--- src/rtl/sc_backg_controller_pkg.sv ---
// sc_backg_controller_pkg
// Shared definitions for the frogger background controller and the
// background register it commands: controller state encoding, game-stage
// (transition counter) constants and the shift-selection codes.
package sc_backg_controller_pkg;

  localparam int TC_W = 4;

  localparam logic [TC_W-1:0] TC_START = 4'd0;
  localparam logic [TC_W-1:0] TC_WIN   = 4'd9;

  typedef enum logic [2:0] {
    INIT,
    LOAD,
    START,
    TRANS,
    LEVEL,
    LOST,
    WON
  } state_e;

  typedef enum logic [1:0] {
    SHIFT_HOLD  = 2'b00,
    SHIFT_LEFT  = 2'b01,
    SHIFT_RIGHT = 2'b10
  } shift_e;

  // Advance to the next game stage, saturating at the win stage so the
  // stage counter can never leave the 0..9 range.
  function automatic logic [TC_W-1:0] next_stage(input logic [TC_W-1:0] tc);
    return (tc >= TC_WIN) ? TC_WIN : tc + 4'd1;
  endfunction

endpackage

--- src/rtl/sc_backg_controller_if.sv ---
// sc_backg_controller_if
// Groups the controller's game-event inputs and background-register command
// outputs.
//   master : game logic / stimulus side (drives start, tick, levelup, lose)
//   slave  : the controller (drives clear, load, shiftselection, stage count)
interface sc_backg_controller_if;
  import sc_backg_controller_pkg::*;

  logic            SC_BACKG_CONTROLLER_start_InLow;
  logic            SC_BACKG_CONTROLLER_tick_In;
  logic            SC_BACKG_CONTROLLER_levelup_In;
  logic            SC_BACKG_CONTROLLER_lose_In;
  logic            SC_BACKG_CONTROLLER_clear_OutLow;
  logic            SC_BACKG_CONTROLLER_load_OutLow;
  logic [1:0]      SC_BACKG_CONTROLLER_shiftselection_Out;
  logic [TC_W-1:0] SC_BACKG_CONTROLLER_transitioncounter_OutBUS;

  modport master (
    output SC_BACKG_CONTROLLER_start_InLow,
    output SC_BACKG_CONTROLLER_tick_In,
    output SC_BACKG_CONTROLLER_levelup_In,
    output SC_BACKG_CONTROLLER_lose_In,
    input  SC_BACKG_CONTROLLER_clear_OutLow,
    input  SC_BACKG_CONTROLLER_load_OutLow,
    input  SC_BACKG_CONTROLLER_shiftselection_Out,
    input  SC_BACKG_CONTROLLER_transitioncounter_OutBUS
  );

  modport slave (
    input  SC_BACKG_CONTROLLER_start_InLow,
    input  SC_BACKG_CONTROLLER_tick_In,
    input  SC_BACKG_CONTROLLER_levelup_In,
    input  SC_BACKG_CONTROLLER_lose_In,
    output SC_BACKG_CONTROLLER_clear_OutLow,
    output SC_BACKG_CONTROLLER_load_OutLow,
    output SC_BACKG_CONTROLLER_shiftselection_Out,
    output SC_BACKG_CONTROLLER_transitioncounter_OutBUS
  );

endinterface

--- src/rtl/sc_backg_tickcounter.sv ---
// sc_backg_tickcounter
// Counts animation ticks spent on a transition screen.
//   clk, rst : clock, asynchronous active-high reset
//   clr      : synchronous clear (has priority over en)
//   en       : count up by one this cycle
//   term     : high while the count equals TERMINAL
module sc_backg_tickcounter #(
  parameter int              WIDTH    = 4,
  parameter logic [WIDTH-1:0] TERMINAL = '1
) (
  input  logic clk,
  input  logic rst,
  input  logic clr,
  input  logic en,
  output logic term
);

  logic [WIDTH-1:0] count_q;
  logic [WIDTH-1:0] count_d;

  // Next count: clear wins over enable so a LOAD cycle always restarts at 0.
  always_comb begin
    count_d = count_q;
    if (clr) begin
      count_d = '0;
    end else if (en) begin
      count_d = count_q + WIDTH'(1);
    end
  end

  always_ff @(posedge clk or posedge rst) begin
    if (rst) begin
      count_q <= '0;
    end else begin
      count_q <= count_d;
    end
  end

  assign term = (count_q == TERMINAL);

endmodule

--- src/rtl/sc_backg_controller.sv ---
// sc_backg_controller
// Sequences the frogger background: start screen, transition screens,
// levels, lost and won screens. Commands the background register with
// clear/load strobes and a per-tick rotate selection, and publishes the
// current game stage.
//   SC_BACKG_CONTROLLER_CLOCK_50     : system clock, rising edge
//   SC_BACKG_CONTROLLER_RESET_InHigh : asynchronous active-high reset
//   bus (slave)                      : start/tick/levelup/lose in,
//                                      clear/load/shiftselection/stage out
// TRANSITION_TICKS (1..15): ticks spent on each transition screen.
module sc_backg_controller
  import sc_backg_controller_pkg::*;
#(
  parameter int TRANSITION_TICKS = 8
) (
  input  logic                  SC_BACKG_CONTROLLER_CLOCK_50,
  input  logic                  SC_BACKG_CONTROLLER_RESET_InHigh,
  sc_backg_controller_if.slave  bus
);

  logic clk;
  logic rst;
  assign clk = SC_BACKG_CONTROLLER_CLOCK_50;
  assign rst = SC_BACKG_CONTROLLER_RESET_InHigh;

  logic start_n;
  logic tick;
  logic levelup;
  logic lose;
  assign start_n = bus.SC_BACKG_CONTROLLER_start_InLow;
  assign tick    = bus.SC_BACKG_CONTROLLER_tick_In;
  assign levelup = bus.SC_BACKG_CONTROLLER_levelup_In;
  assign lose    = bus.SC_BACKG_CONTROLLER_lose_In;

  state_e          state_q;
  state_e          state_d;
  logic [TC_W-1:0] tc_q;
  logic [TC_W-1:0] tc_d;
  shift_e          shift_sel;
  logic            tk_clr;
  logic            tk_en;
  logic            tk_term;

  // The terminal count is TRANSITION_TICKS-1: the tick that would bring the
  // count to TRANSITION_TICKS ends the screen instead of incrementing.
  sc_backg_tickcounter #(
    .WIDTH    (4),
    .TERMINAL (4'(TRANSITION_TICKS - 1))
  ) u_tickcounter (
    .clk  (clk),
    .rst  (rst),
    .clr  (tk_clr),
    .en   (tk_en),
    .term (tk_term)
  );

  // Next state, next stage and the tick-aligned shift pulse. Every stage
  // change passes through LOAD, so the new stage is on the output in the
  // same cycle the load strobe is asserted.
  always_comb begin
    state_d   = state_q;
    tc_d      = tc_q;
    shift_sel = SHIFT_HOLD;
    tk_clr    = 1'b0;
    tk_en     = 1'b0;
    unique case (state_q)
      INIT: begin
        state_d = LOAD;
      end
      LOAD: begin
        tk_clr = 1'b1;
        // Stage 9 is odd, so the win check must precede the odd check.
        if (tc_q == TC_START) begin
          state_d = START;
        end else if (tc_q == TC_WIN) begin
          state_d = WON;
        end else if (tc_q[0]) begin
          state_d = TRANS;
        end else begin
          state_d = LEVEL;
        end
      end
      START: begin
        if (tick) begin
          shift_sel = SHIFT_LEFT;
        end
        if (!start_n) begin
          tc_d    = next_stage(TC_START);
          state_d = LOAD;
        end
      end
      TRANS: begin
        if (tick) begin
          shift_sel = SHIFT_RIGHT;
          if (tk_term) begin
            tc_d    = next_stage(tc_q);
            state_d = LOAD;
          end else begin
            tk_en = 1'b1;
          end
        end
      end
      LEVEL: begin
        // A collision outranks reaching the goal in the same cycle.
        if (lose) begin
          state_d = LOST;
        end else if (levelup) begin
          tc_d    = next_stage(tc_q);
          state_d = LOAD;
        end else if (tick) begin
          shift_sel = SHIFT_LEFT;
        end
      end
      LOST: begin
        if (!start_n) begin
          tc_d    = TC_START;
          state_d = LOAD;
        end
      end
      WON: begin
        if (!start_n) begin
          tc_d    = TC_START;
          state_d = LOAD;
        end
      end
      default: begin
        state_d = INIT;
      end
    endcase
  end

  always_ff @(posedge clk or posedge rst) begin
    if (rst) begin
      state_q <= INIT;
      tc_q    <= TC_START;
    end else begin
      state_q <= state_d;
      tc_q    <= tc_d;
    end
  end

  // Clear and load are decoded from mutually exclusive states, so they can
  // never be asserted together.
  assign bus.SC_BACKG_CONTROLLER_clear_OutLow             = (state_q != LOST);
  assign bus.SC_BACKG_CONTROLLER_load_OutLow              = (state_q != LOAD);
  assign bus.SC_BACKG_CONTROLLER_shiftselection_Out       = shift_sel;
  assign bus.SC_BACKG_CONTROLLER_transitioncounter_OutBUS = tc_q;

endmodule

--- src/flat_wrapper.sv ---
// flat-port wrapper written by rule: the top's interface ports become plain ports
module sc_backg_controller_flat import sc_backg_controller_pkg::*;
#(
  parameter int TRANSITION_TICKS = 8
)
  (SC_BACKG_CONTROLLER_CLOCK_50, SC_BACKG_CONTROLLER_RESET_InHigh, bus_SC_BACKG_CONTROLLER_start_InLow, bus_SC_BACKG_CONTROLLER_tick_In, bus_SC_BACKG_CONTROLLER_levelup_In, bus_SC_BACKG_CONTROLLER_lose_In, bus_SC_BACKG_CONTROLLER_clear_OutLow, bus_SC_BACKG_CONTROLLER_load_OutLow, bus_SC_BACKG_CONTROLLER_shiftselection_Out, bus_SC_BACKG_CONTROLLER_transitioncounter_OutBUS);
  sc_backg_controller_if bus_i ();
  input  logic SC_BACKG_CONTROLLER_CLOCK_50;
  input  logic SC_BACKG_CONTROLLER_RESET_InHigh;
  input wire logic [$bits(bus_i.SC_BACKG_CONTROLLER_start_InLow)-1:0] bus_SC_BACKG_CONTROLLER_start_InLow;
  input wire logic [$bits(bus_i.SC_BACKG_CONTROLLER_tick_In)-1:0] bus_SC_BACKG_CONTROLLER_tick_In;
  input wire logic [$bits(bus_i.SC_BACKG_CONTROLLER_levelup_In)-1:0] bus_SC_BACKG_CONTROLLER_levelup_In;
  input wire logic [$bits(bus_i.SC_BACKG_CONTROLLER_lose_In)-1:0] bus_SC_BACKG_CONTROLLER_lose_In;
  output wire logic [$bits(bus_i.SC_BACKG_CONTROLLER_clear_OutLow)-1:0] bus_SC_BACKG_CONTROLLER_clear_OutLow;
  output wire logic [$bits(bus_i.SC_BACKG_CONTROLLER_load_OutLow)-1:0] bus_SC_BACKG_CONTROLLER_load_OutLow;
  output wire logic [$bits(bus_i.SC_BACKG_CONTROLLER_shiftselection_Out)-1:0] bus_SC_BACKG_CONTROLLER_shiftselection_Out;
  output wire logic [$bits(bus_i.SC_BACKG_CONTROLLER_transitioncounter_OutBUS)-1:0] bus_SC_BACKG_CONTROLLER_transitioncounter_OutBUS;
  assign bus_i.SC_BACKG_CONTROLLER_start_InLow = bus_SC_BACKG_CONTROLLER_start_InLow;
  assign bus_i.SC_BACKG_CONTROLLER_tick_In = bus_SC_BACKG_CONTROLLER_tick_In;
  assign bus_i.SC_BACKG_CONTROLLER_levelup_In = bus_SC_BACKG_CONTROLLER_levelup_In;
  assign bus_i.SC_BACKG_CONTROLLER_lose_In = bus_SC_BACKG_CONTROLLER_lose_In;
  assign bus_SC_BACKG_CONTROLLER_clear_OutLow = bus_i.SC_BACKG_CONTROLLER_clear_OutLow;
  assign bus_SC_BACKG_CONTROLLER_load_OutLow = bus_i.SC_BACKG_CONTROLLER_load_OutLow;
  assign bus_SC_BACKG_CONTROLLER_shiftselection_Out = bus_i.SC_BACKG_CONTROLLER_shiftselection_Out;
  assign bus_SC_BACKG_CONTROLLER_transitioncounter_OutBUS = bus_i.SC_BACKG_CONTROLLER_transitioncounter_OutBUS;
  sc_backg_controller #(.TRANSITION_TICKS(TRANSITION_TICKS)) u_core (.SC_BACKG_CONTROLLER_CLOCK_50(SC_BACKG_CONTROLLER_CLOCK_50), .SC_BACKG_CONTROLLER_RESET_InHigh(SC_BACKG_CONTROLLER_RESET_InHigh), .bus(bus_i));
endmodule
--- config.mk ---
export PLATFORM = asap7
export DESIGN_NAME = sc_backg_controller_flat
export DESIGN_NICKNAME = d
export VERILOG_FILES = /design/src/rtl/sc_backg_controller_pkg.sv /design/src/rtl/sc_backg_controller_if.sv /design/src/rtl/sc_backg_tickcounter.sv /design/src/rtl/sc_backg_controller.sv /design/src/flat_wrapper.sv
export SDC_FILE = /design/constraint.sdc
export NUM_CORES = 1
export LEC_CHECK = 0
export BUFFER_PORTS_ARGS = -buffer_cell BUFx4_ASAP7_75t_R
export CAP_MARGIN = 15
export CELL_PAD_IN_SITES_DETAIL_PLACEMENT = 1
export CELL_PAD_IN_SITES_GLOBAL_PLACEMENT = 2
export CORE_UTILIZATION = 35
export CORNER = TC
export DETAILED_ROUTE_END_ITERATION = 6
export PLACE_DENSITY_LB_ADDON = 0.1
export SLEW_MARGIN = 20
export SYNTH_ARGS = -nofsm -noshare
export SYNTH_HDL_FRONTEND = slang
export SYNTH_SLANG_ARGS = --single-unit
--- constraint.sdc ---
# times in ps, capacitances in fF
create_clock -name SC_BACKG_CONTROLLER_CLOCK_50 -period 310 [get_ports SC_BACKG_CONTROLLER_CLOCK_50]
set_input_delay 15.5 -clock SC_BACKG_CONTROLLER_CLOCK_50 [delete_from_list [all_inputs] [get_ports SC_BACKG_CONTROLLER_CLOCK_50]]
set_output_delay 15.5 -clock SC_BACKG_CONTROLLER_CLOCK_50 [all_outputs]
set_load 10 [all_outputs]
==> results of run 1 <==
synth_stat cells (all sizes together):
| cell type | number |
|---|---|
| DFFASRHQN | 11 |
| TIEHI | 1 |
| AOI21 | 4 |
| BUF | 7 |
| OA211 | 6 |
| XOR2 | 1 |
| AND2 | 6 |
| NAND2 | 4 |
| OA21 | 4 |
| INV | 13 |
| OR3 | 9 |
| OR4 | 2 |
| OAI22 | 1 |
| AOI211 | 1 |
| OA33 | 1 |
| NOR2 | 4 |
| AND4 | 3 |
| AND5 | 1 |
| OAI21 | 1 |
| AO221 | 1 |
| AND3 | 5 |
| OR5 | 2 |
| AO21 | 6 |
flip-flops by register name, summed over array words and instances (netlist names):
| register | count |
|---|---|
| u_core.bus.SC_BACKG_CONTROLLER_transitioncounter_OutBUS | 4 |
| u_core.u_tickcounter.count_q | 4 |
| u_core.state_q | 3 |
final cells by class:
cell class                      instances  area share (%)
Sequential cell                        11            27.5
Tie cell                               11            3.17
Timing Repair Buffer                   21            13.4
Multi-Input combinational cell         62            41.9
Inverter                               13            4.13
Clock buffer                            4            1.92
Tap cell                               42            8.07
what timing repair did:
item | in CTS | in global routing
endpoints found under the setup margin | 0 | 1
resized for setup | 0 | 0
setup buffers | 0 | 3
worst max-delay path: stages, from the launching register on:
cell,delay (ps)
DFFASRHQNx1,83
INVx2,14
BUFx3,25
OR5x1,56
AOI21x1,15
BUFx4,36
worst paths after layout:
path | start | endpoint | cells after the start
max | u_core.state_q[1] | bus_SC_BACKG_CONTROLLER_shiftselection_Out[0] | 5
min in group SC_BACKG_CONTROLLER_CLOCK_50 | bus_SC_BACKG_CONTROLLER_tick_In | u_core.u_tickcounter.count_q[0] | 3
max reg2reg | u_core.state_q[0] | flop | 5
min reg2reg | u_core.u_tickcounter.count_q[3] | u_core.u_tickcounter.count_q[3] | 2
min | SC_BACKG_CONTROLLER_RESET_InHigh | async pin | 2
max in group asynchronous | SC_BACKG_CONTROLLER_RESET_InHigh | u_core.u_tickcounter.count_q[2] | 2
per-stage QoR:
stage	hold slack, ps	total power, mW	utilization [%]	instances
after floorplan	17.1	0.249	-	104
after global placement	47.7	0.273	44.6	157
after detailed placement	47.9	0.274	44.6	157
after CTS	1.11	0.302	45.5	161
after global routing	1.33	0.318	46.3	164
final	0.0510	0.308	46.3	164
layout by cell type, fill, tap and decap left out:
cell type	Yosys	layout
BUFx4	0	13
AND2x2	6	6
INVx1	10	10
OA21x2	4	4
OAI22x1	1	1
DFFASRHQNx1	11	11
BUFx3	1	8
NAND2x2	1	1
AOI21x1	4	4
AND5x1	1	1
INVx2	2	2
XOR2x2	1	1
AOI211x1	1	1
AO221x1	1	1
AND4x1	3	3
AO21x1	6	6
NOR2x1	4	4
TIEHIx1	1	11
AND3x1	5	5
NAND2x1	3	3
OAI21x1	1	1
OR5x1	2	2
OA211x2	6	6
OR3x1	9	9
OR4x1	2	2
OA33x2	1	1
INVx3	1	1
BUFx2	3	4
cell families (layout without fill, tap and decap cells):
kind of cell / Yosys count / after routing
buffers and inverters: 20 / 38
flip-flops: 11 / 11
XOR/XNOR: 1 / 1
other: 1 / 11
AO/OA/AOI/OAI: 25 / 25
AND/OR/NAND/NOR: 36 / 36
power groups by stage:
stage	sequential, mW	combinational (mW)	clock [mW]
floorplan	0.0594	0.189	0
global placement	0.0679	0.205	0
detailed placement	0.0684	0.205	0
CTS	0.0677	0.206	0.0277
global route	0.0674	0.222	0.0290
finish	0.0662	0.215	0.0273
per-layer routing:
metal  vias up  share of wire [%]
M1         376                  -
M5           0                3.1
M4           9                4.6
M2         532                 43
M3          42                 49
M7           -                  0
M6           0                  0
==> impl_metrics.yaml, run 1 <==
cts:
  clk_path_buf_depth: 2
  cts_root_buf: "BUFx2"
  cts_tree: "done"
  cts.sinks: 11
  numCtsBuffers: 3
  clkLatencyLatePin_ps: 40
  clkSlewWorstSetupHoldPaths_ps: 22
  htree_levels: 1
  postCtsHoldBufs: 0
layout:
  final_layout_size_suffix_gt1_share_pct: 38.5
  nets: 129
  fillerInstances: 230
  final_cell_area_sq_um: 15.2
  antenna_cells: 0
  multi_input_area_sq_um: 6.36
  area_growth_pct: 27.1
  regArea_sq_um: 4.17
grt:
  grtUsagem4_pct: 0.764
  busiest_layer: "M2"
  grt_start_max_net_pins: 12
  use_m3_pct: 11.3
  first_global_vias: 937
  grt_use_m2_pct: 13.2
  grt_pass1_wl_um: 426
  grt_overflow: 0
  gr-usage-all-layers_pct: 5.52
pwr:
  p_clk_share_pct: 8.9
  swShare_pct: 49.7
  power.leakage_nw: 11.3
  cellPowerDensity_nw_per_um2: 20300
  max-vdd-ir-drop_v: 0.00764
  p_switching_mw: 0.153
  seqPwrFrac_pct: 21.5
  internal_power_mw: 0.155
  p_comb_share_pct: 69.6
route:
  wl_m3_um: 128
  first_pass_iters: 2
  wire_per_inst_um: 1.59
  drt-m2-wl_um: 111
  drcViolationCount: 0
  drt-total-wl_um: 261
  drtIter0Drc: 33
  vias_per_cell: 5.85
  vias: 959
  postRouteAntennaNets: 0
  m4_length_um: 12
yosys:
  seq_area_frac_synth_pct: 34.9
  postSynthAreaPerCell_sq_um: 0.127
  yosys.area_share.xor_xnor_pct: 1.34
  synth_seq_cells: 11
  synth_area_leaders: "DFFASRHQNx1 (35%), OR3x1 (6.6%), OA211x2 (5.9%), AND2x2 (4.4%), AO21x1 (4.4%)"
  synthCells: 94
  synth-simple-area-share_pct: 28.2
  synth_top_cell_by_area: "DFFASRHQNx1"
  yosysWarnings: 1
  synth.distinct_cells: 28
  synth-adder-area-share_pct: 0
  synth_comb_area_leader: "simple AND/OR/NAND/NOR gates"
  synth_compound_area_share_pct: 23.7
  yosysTopAreaCellShare_pct: 34.9
  synth_area_sq_um: 11.9
place:
  placed_area_sq_um: 14.6
  hpwl_um: 203
  portBuffers: 13
  place_congestion: 0.490
  pre_cts_ws_ps: 39.3
setup_path:
  cp.arrival_ps: 274
  cp_max_fo: 7
  crit_type: "reg -> out"
  crit_required_ps: 295
  cp-end-kind: "output pin"
  r2r_setup_slack_ps: 30
  worstSetupStartpointType: "flop"
die:
  die_area_sq_um: 61.5
  initial_core_util_pct: 36.4
  die_h_um: 7.84
  dieWidth_um: 7.84
  pin_count: 14
  fp-row-count: 21
  core-area_sq_um: 32.8
timing:
  setup_tns_ps: 0
  max_freq_ghz: 3.46
  hold_viol: 0
  fin_crit_ps: 289
  max_slew_margin_pct: 71.0
  slew_violations: 0
  finalCritPeriodShare_pct: 93.3
  setup_ws_ps: 20.6
  clock_skew_ps: 2.25
  setup_viol: 0
  tightestPinTransition_ps: 92.9
  rsz0062_at_grt: "false"
job:
  max_cap_violations: 0
status:
  outcome: "completed"
hold_path:
  min_path_type: "in -> async"
No activity file was read; power rests on OpenSTA's default activity.
==> run 2: changes to the inputs <==
--- a/config.mk
+++ b/config.mk
@@ -9,7 +9,7 @@
 export CAP_MARGIN = 15
 export CELL_PAD_IN_SITES_DETAIL_PLACEMENT = 1
 export CELL_PAD_IN_SITES_GLOBAL_PLACEMENT = 2
-export CORE_UTILIZATION = 35
+export CORE_UTILIZATION = 36
 export CORNER = TC
 export DETAILED_ROUTE_END_ITERATION = 6
 export PLACE_DENSITY_LB_ADDON = 0.1
==> impl_metrics.yaml, run 2 (same netlist as run 1, synthesis figures left out) <==
timing:
  whs_ps: 1.56
  fin_crit_ps: 293
  clock_skew_ps: 3.20
  setup_viol: 0
  max_freq_ghz: 3.41
  setup_tns_ps: 0
  tightestPinTransition_ps: 101
  max_slew_margin_pct: 68.4
  slew_violations: 0
  finalCritPeriodShare_pct: 94.6
  hold_viol: 0
  rsz0062_at_grt: "false"
cts:
  postCtsSetupBuffers: 0
  postCtsHoldBufs: 0
  cts_root_buf: "BUFx2"
  cts.sinks: 11
  htree_levels: 1
  clkSlewWorstSetupHoldPaths_ps: 23
  clkLatencyLatePin_ps: 41
  cts_resized: 0
  cts_tree: "done"
  numCtsBuffers: 3
  clk_path_buf_depth: 2
pwr:
  seqPwrFrac_pct: 20.8
  internal_power_mw: 0.153
  swShare_pct: 50.0
  power.leakage_nw: 11.2
  p_comb_share_pct: 70.0
  p_total_mw: 0.306
  cellPowerDensity_nw_per_um2: 20300
  max-vdd-ir-drop_v: 0.00965
  p_clk_share_pct: 9.2
  p_switching_mw: 0.153
die:
  fp-row-count: 21
  die_area_sq_um: 60.2
  die_h_um: 7.76
  initial_core_util_pct: 36.8
  dieWidth_um: 7.76
  core-area_sq_um: 32.5
  pin_count: 14
layout:
  fin_util_pct: 46.4
  area_growth_pct: 26.1
  final_common_cell: "BUFx4"
  final-instance-count-excl-fill: 162
  antenna_cells: 0
  nets: 127
  final_layout_size_suffix_gt1_share_pct: 37.5
  fillerInstances: 228
  mostFrequentLayoutCells: "BUFx4 (13), DFFASRHQNx1 (11), TIEHIx1 (11), INVx1 (10), OR3x1 (9)"
route:
  drtIter0Drc: 26
  postRouteAntennaNets: 0
  first_pass_iters: 2
  drt-total-wl_um: 262
  m4_length_um: 19
  vias: 984
  wire_per_inst_um: 1.62
  drt-m2-wl_um: 104
  drcViolationCount: 0
  wl_m3_um: 131
  vias_per_cell: 6.07
grt:
  grt_overflow: 0
  grt_start_max_net_pins: 12
  gr-usage-all-layers_pct: 5.90
  grt_pass1_wl_um: 447
  first_global_vias: 937
job:
  max_cap_violations: 0
setup_path:
  crit_type: "reg -> out"
  cp.arrival_ps: 278
  cp-end-kind: "output pin"
  cp_max_fo: 7
  worstSetupStartpointType: "flop"
  crit_required_ps: 295
place:
  hpwl_um: 209
  place_inst: 157
  portBuffers: 13
  place_congestion: 0.488
status:
  outcome: "completed"
hold_path:
  min_path_type: "in -> async"
-- run 2: cell types whose count changed in the layout (fill, tap and decap cells not counted), sizes merged --
cell	change
BUF	-2
-- run 2: critical path, stage by stage (launching register included) --
cell	delay, ps
DFFASRHQNx1	87
INVx2	15
BUFx3	26
OR5x1	56
AOI21x1	15
BUFx4	36
-- run 2: power by group through the flow --
stage	clock, mW	combinational (mW)	sequential [mW]
after floorplan	0	0.189	0.0594
after global placement	0	0.205	0.0685
after detailed placement	0	0.205	0.0686
after CTS	0.0281	0.205	0.0675
after global routing	0.0297	0.222	0.0645
final	0.0280	0.214	0.0636
-- run 2: final timing paths --
| path | slack, ps | to | cells past startpoint | startpoint |
|---|---|---|---|---|
| max | 17 | bus_SC_BACKG_CONTROLLER_shiftselection_Out[0] | 5 | u_core.state_q[1] |
| min | 2 | u_core.u_tickcounter.count_q[0] | 2 | SC_BACKG_CONTROLLER_RESET_InHigh |
| max reg2reg | 36 | flop | 5 | u_core.state_q[1] |
| min reg2reg | 72 | u_core.u_tickcounter.count_q[3] | 2 | u_core.u_tickcounter.count_q[3] |
| max in group asynchronous | 285 | async pin | 2 | SC_BACKG_CONTROLLER_RESET_InHigh |
| min in group SC_BACKG_CONTROLLER_CLOCK_50 | 32 | u_core.state_q[2] | 3 | bus_SC_BACKG_CONTROLLER_lose_In |
-- run 2: layout make-up --
| cell class | count | area (sq um) | area share, % |
|---|---|---|---|
| tap | 42 | 1.22 | 8.13 |
| inverter | 13 | 0.627 | 4.16 |
| sequential | 11 | 4.17 | 27.7 |
| multi-input combinational | 62 | 6.36 | 42.2 |
| tie | 11 | 0.481 | 3.19 |
| timing repair buffer | 19 | 1.91 | 12.7 |
| clock buffer | 4 | 0.292 | 1.94 |
-- run 2: per-stage QoR --
step,setup slack [ps],instance area (sq um)
2_1_floorplan,55.2,12.4
3_3_place_gp,41.3,14.6
3_5_place_dp,38.4,14.6
4_1_cts,10.8,14.9
5_1_grt,7.27,15.1
6_report,16.6,15.1
-- run 2: routing by layer --
metal,track usage [%],part of all wire [%]
M7,0,0
M5,1.74,2.7
M3,12.1,50
M6,0,0
M4,1.75,7.3
M2,13.2,40
==> run 3: changes to the inputs <==
--- a/config.mk
+++ b/config.mk
@@ -8,8 +8,8 @@
 export BUFFER_PORTS_ARGS = -buffer_cell BUFx4_ASAP7_75t_R
 export CAP_MARGIN = 15
 export CELL_PAD_IN_SITES_DETAIL_PLACEMENT = 1
-export CELL_PAD_IN_SITES_GLOBAL_PLACEMENT = 2
-export CORE_UTILIZATION = 36
+export CELL_PAD_IN_SITES_GLOBAL_PLACEMENT = 1
+export CORE_UTILIZATION = 44
 export CORNER = TC
 export DETAILED_ROUTE_END_ITERATION = 6
 export PLACE_DENSITY_LB_ADDON = 0.1
==> impl_metrics.yaml, run 3 (same netlist as run 1, synthesis figures left out) <==
cts:
  clkSlewWorstSetupHoldPaths_ps: 22
  numCtsBuffers: 3
  clkLatencyLatePin_ps: 41
  cts_root_buf: "BUFx2"
  clk_path_buf_depth: 2
  htree_levels: 1
  cts.sinks: 11
  cts_tree: "done"
  cts_resized: 0
timing:
  max_freq_ghz: 3.38
  finalCritPeriodShare_pct: 95.5
  setup_ws_ps: 13.8
  hold_viol: 0
  rsz0062_at_grt: "false"
  slew_violations: 0
  setup_viol: 0
  setup_tns_ps: 0
  clock_skew_ps: 3.26
  max_slew_margin_pct: 69.9
  fin_crit_ps: 296
  tightestPinTransition_ps: 96.3
route:
  postRouteAntennaNets: 0
  drt-total-wl_um: 255
  m4_length_um: 15
  vias_per_cell: 6.10
  wl_m3_um: 128
  vias: 945
  drtIter0Drc: 14
  drt-m2-wl_um: 103
  first_pass_iters: 4
  wire_per_inst_um: 1.65
  drcViolationCount: 0
die:
  pin_count: 14
  die_area_sq_um: 52.0
  fp-row-count: 18
  initial_core_util_pct: 47.9
  die_h_um: 7.21
  core-area_sq_um: 24.9
  dieWidth_um: 7.21
setup_path:
  cp.arrival_ps: 281
  worstSetupStartpointType: "flop"
  slowest_delay_ps: 87
  cp-end-kind: "output pin"
  timing.rr.start: "u_core.state_q[2]"
  slowest_stage: "DFFASRHQNx1"
  r2r_cells: 5
  critical_path.cell_chain: "INVx2, BUFx3, OR5x1, AOI21x1, BUFx4"
  crit_type: "reg -> out"
  r2r_setup_slack_ps: 30
  cp_max_fo: 8
  crit_required_ps: 295
layout:
  fin_util_pct: 59.1
  final_layout_size_suffix_gt1_share_pct: 37.0
  mostFrequentLayoutCells: "BUFx4 (13), DFFASRHQNx1 (11), TIEHIx1 (11), INVx1 (10), OR3x1 (9)"
  nets: 126
  final_common_cell: "BUFx4"
  fillerInstances: 199
  final-instance-count-excl-fill: 155
  antenna_cells: 0
  area_growth_pct: 23.3
pwr:
  cellPowerDensity_nw_per_um2: 20200
  power.leakage_nw: 10.9
  max-vdd-ir-drop_v: 0.00637
  p_total_mw: 0.297
place:
  hpwl_um: 197
  place_congestion: 0.504
  place_inst: 149
  portBuffers: 13
  pre_cts_ws_ps: 32.9
job:
  max_cap_violations: 0
hold_path:
  min_path_type: "in -> async"
status:
  outcome: "completed"
grt:
  grt_start_max_net_pins: 12
  gr-usage-all-layers_pct: 6.49
  grt_overflow: 0
  first_global_vias: 900
  grt_pass1_wl_um: 410
run 3: cell count changes in the layout (fill, tap and decap cells not counted):
cell,previous run,this run
BUFx2,4,5
BUFx3,5,4
BUFx6f,1,0
run 3: critical path: cells and delay by family (launching register included):
family | cells | cell delay (ps)
compound gates | 1 | 15
buf+inv | 3 | 77
flops | 1 | 87
simple gates | 1 | 57
run 3: through the flow:
step / hold slack, ps / area [sq um]
floorplan: 17.1 / 12.4
CTS: 16.5 / 14.6
detailed placement: 49.2 / 14.3
finish: 17.2 / 14.7
global placement: 48.5 / 14.3
global route: 19.1 / 14.7
run 3: power breakdown:
group          switching (mW)  internal (mW)  leakage, nW
Clock                  0.0143         0.0131        0.273
Sequential             0.0230         0.0499         1.72
Combinational           0.113         0.0841         8.94
run 3: metal layers:
| metal | GRT usage (%) | share of wire, % |
|---|---|---|
| M2 | 13.6 | 40 |
| M3 | 12.9 | 50 |
| M4 | 2.79 | 5.9 |
| M5 | 2.68 | 2.7 |
| M6 | 0 | 0 |
| M7 | 0 | 0 |
run 3: timing repair:
item / 4_1_cts / 5_1_grt
hold buffers: 1 / 0
setup endpoints to repair: 0 / 1
endpoints found under the hold margin: 5 / 0
setup buffers: 0 / 1
run 3: worst max path at each step:
stage | slack, ps | startpoint | cells after the start | to
6_report | 14 | u_core.state_q[1] | 5 | bus_SC_BACKG_CONTROLLER_shiftselection_Out[0]
3_3_place_gp | 36 | u_core.state_q[2] | 5 | flop
2_1_floorplan | 55 | u_core.state_q[1] | 5 | u_core.u_tickcounter.count_q[1]
3_5_place_dp | 33 | u_core.state_q[2] | 5 | flop
5_1_grt | 4 | u_core.state_q[1] | 5 | bus_SC_BACKG_CONTROLLER_shiftselection_Out[0]
4_1_cts | 7 | u_core.state_q[0] | 5 | bus_SC_BACKG_CONTROLLER_shiftselection_Out[0]
run 3: layout make-up:
class | instances | area (sq um) | area share [%]
clock buffers | 4 | 0.292 | 1.98
flip-flops and latches | 11 | 4.17 | 28.3
tie cells | 11 | 0.481 | 3.27
well taps | 36 | 1.05 | 7.13
multi-input cells | 62 | 6.36 | 43.2
repair buffers | 18 | 1.75 | 11.9
inverters | 13 | 0.627 | 4.26
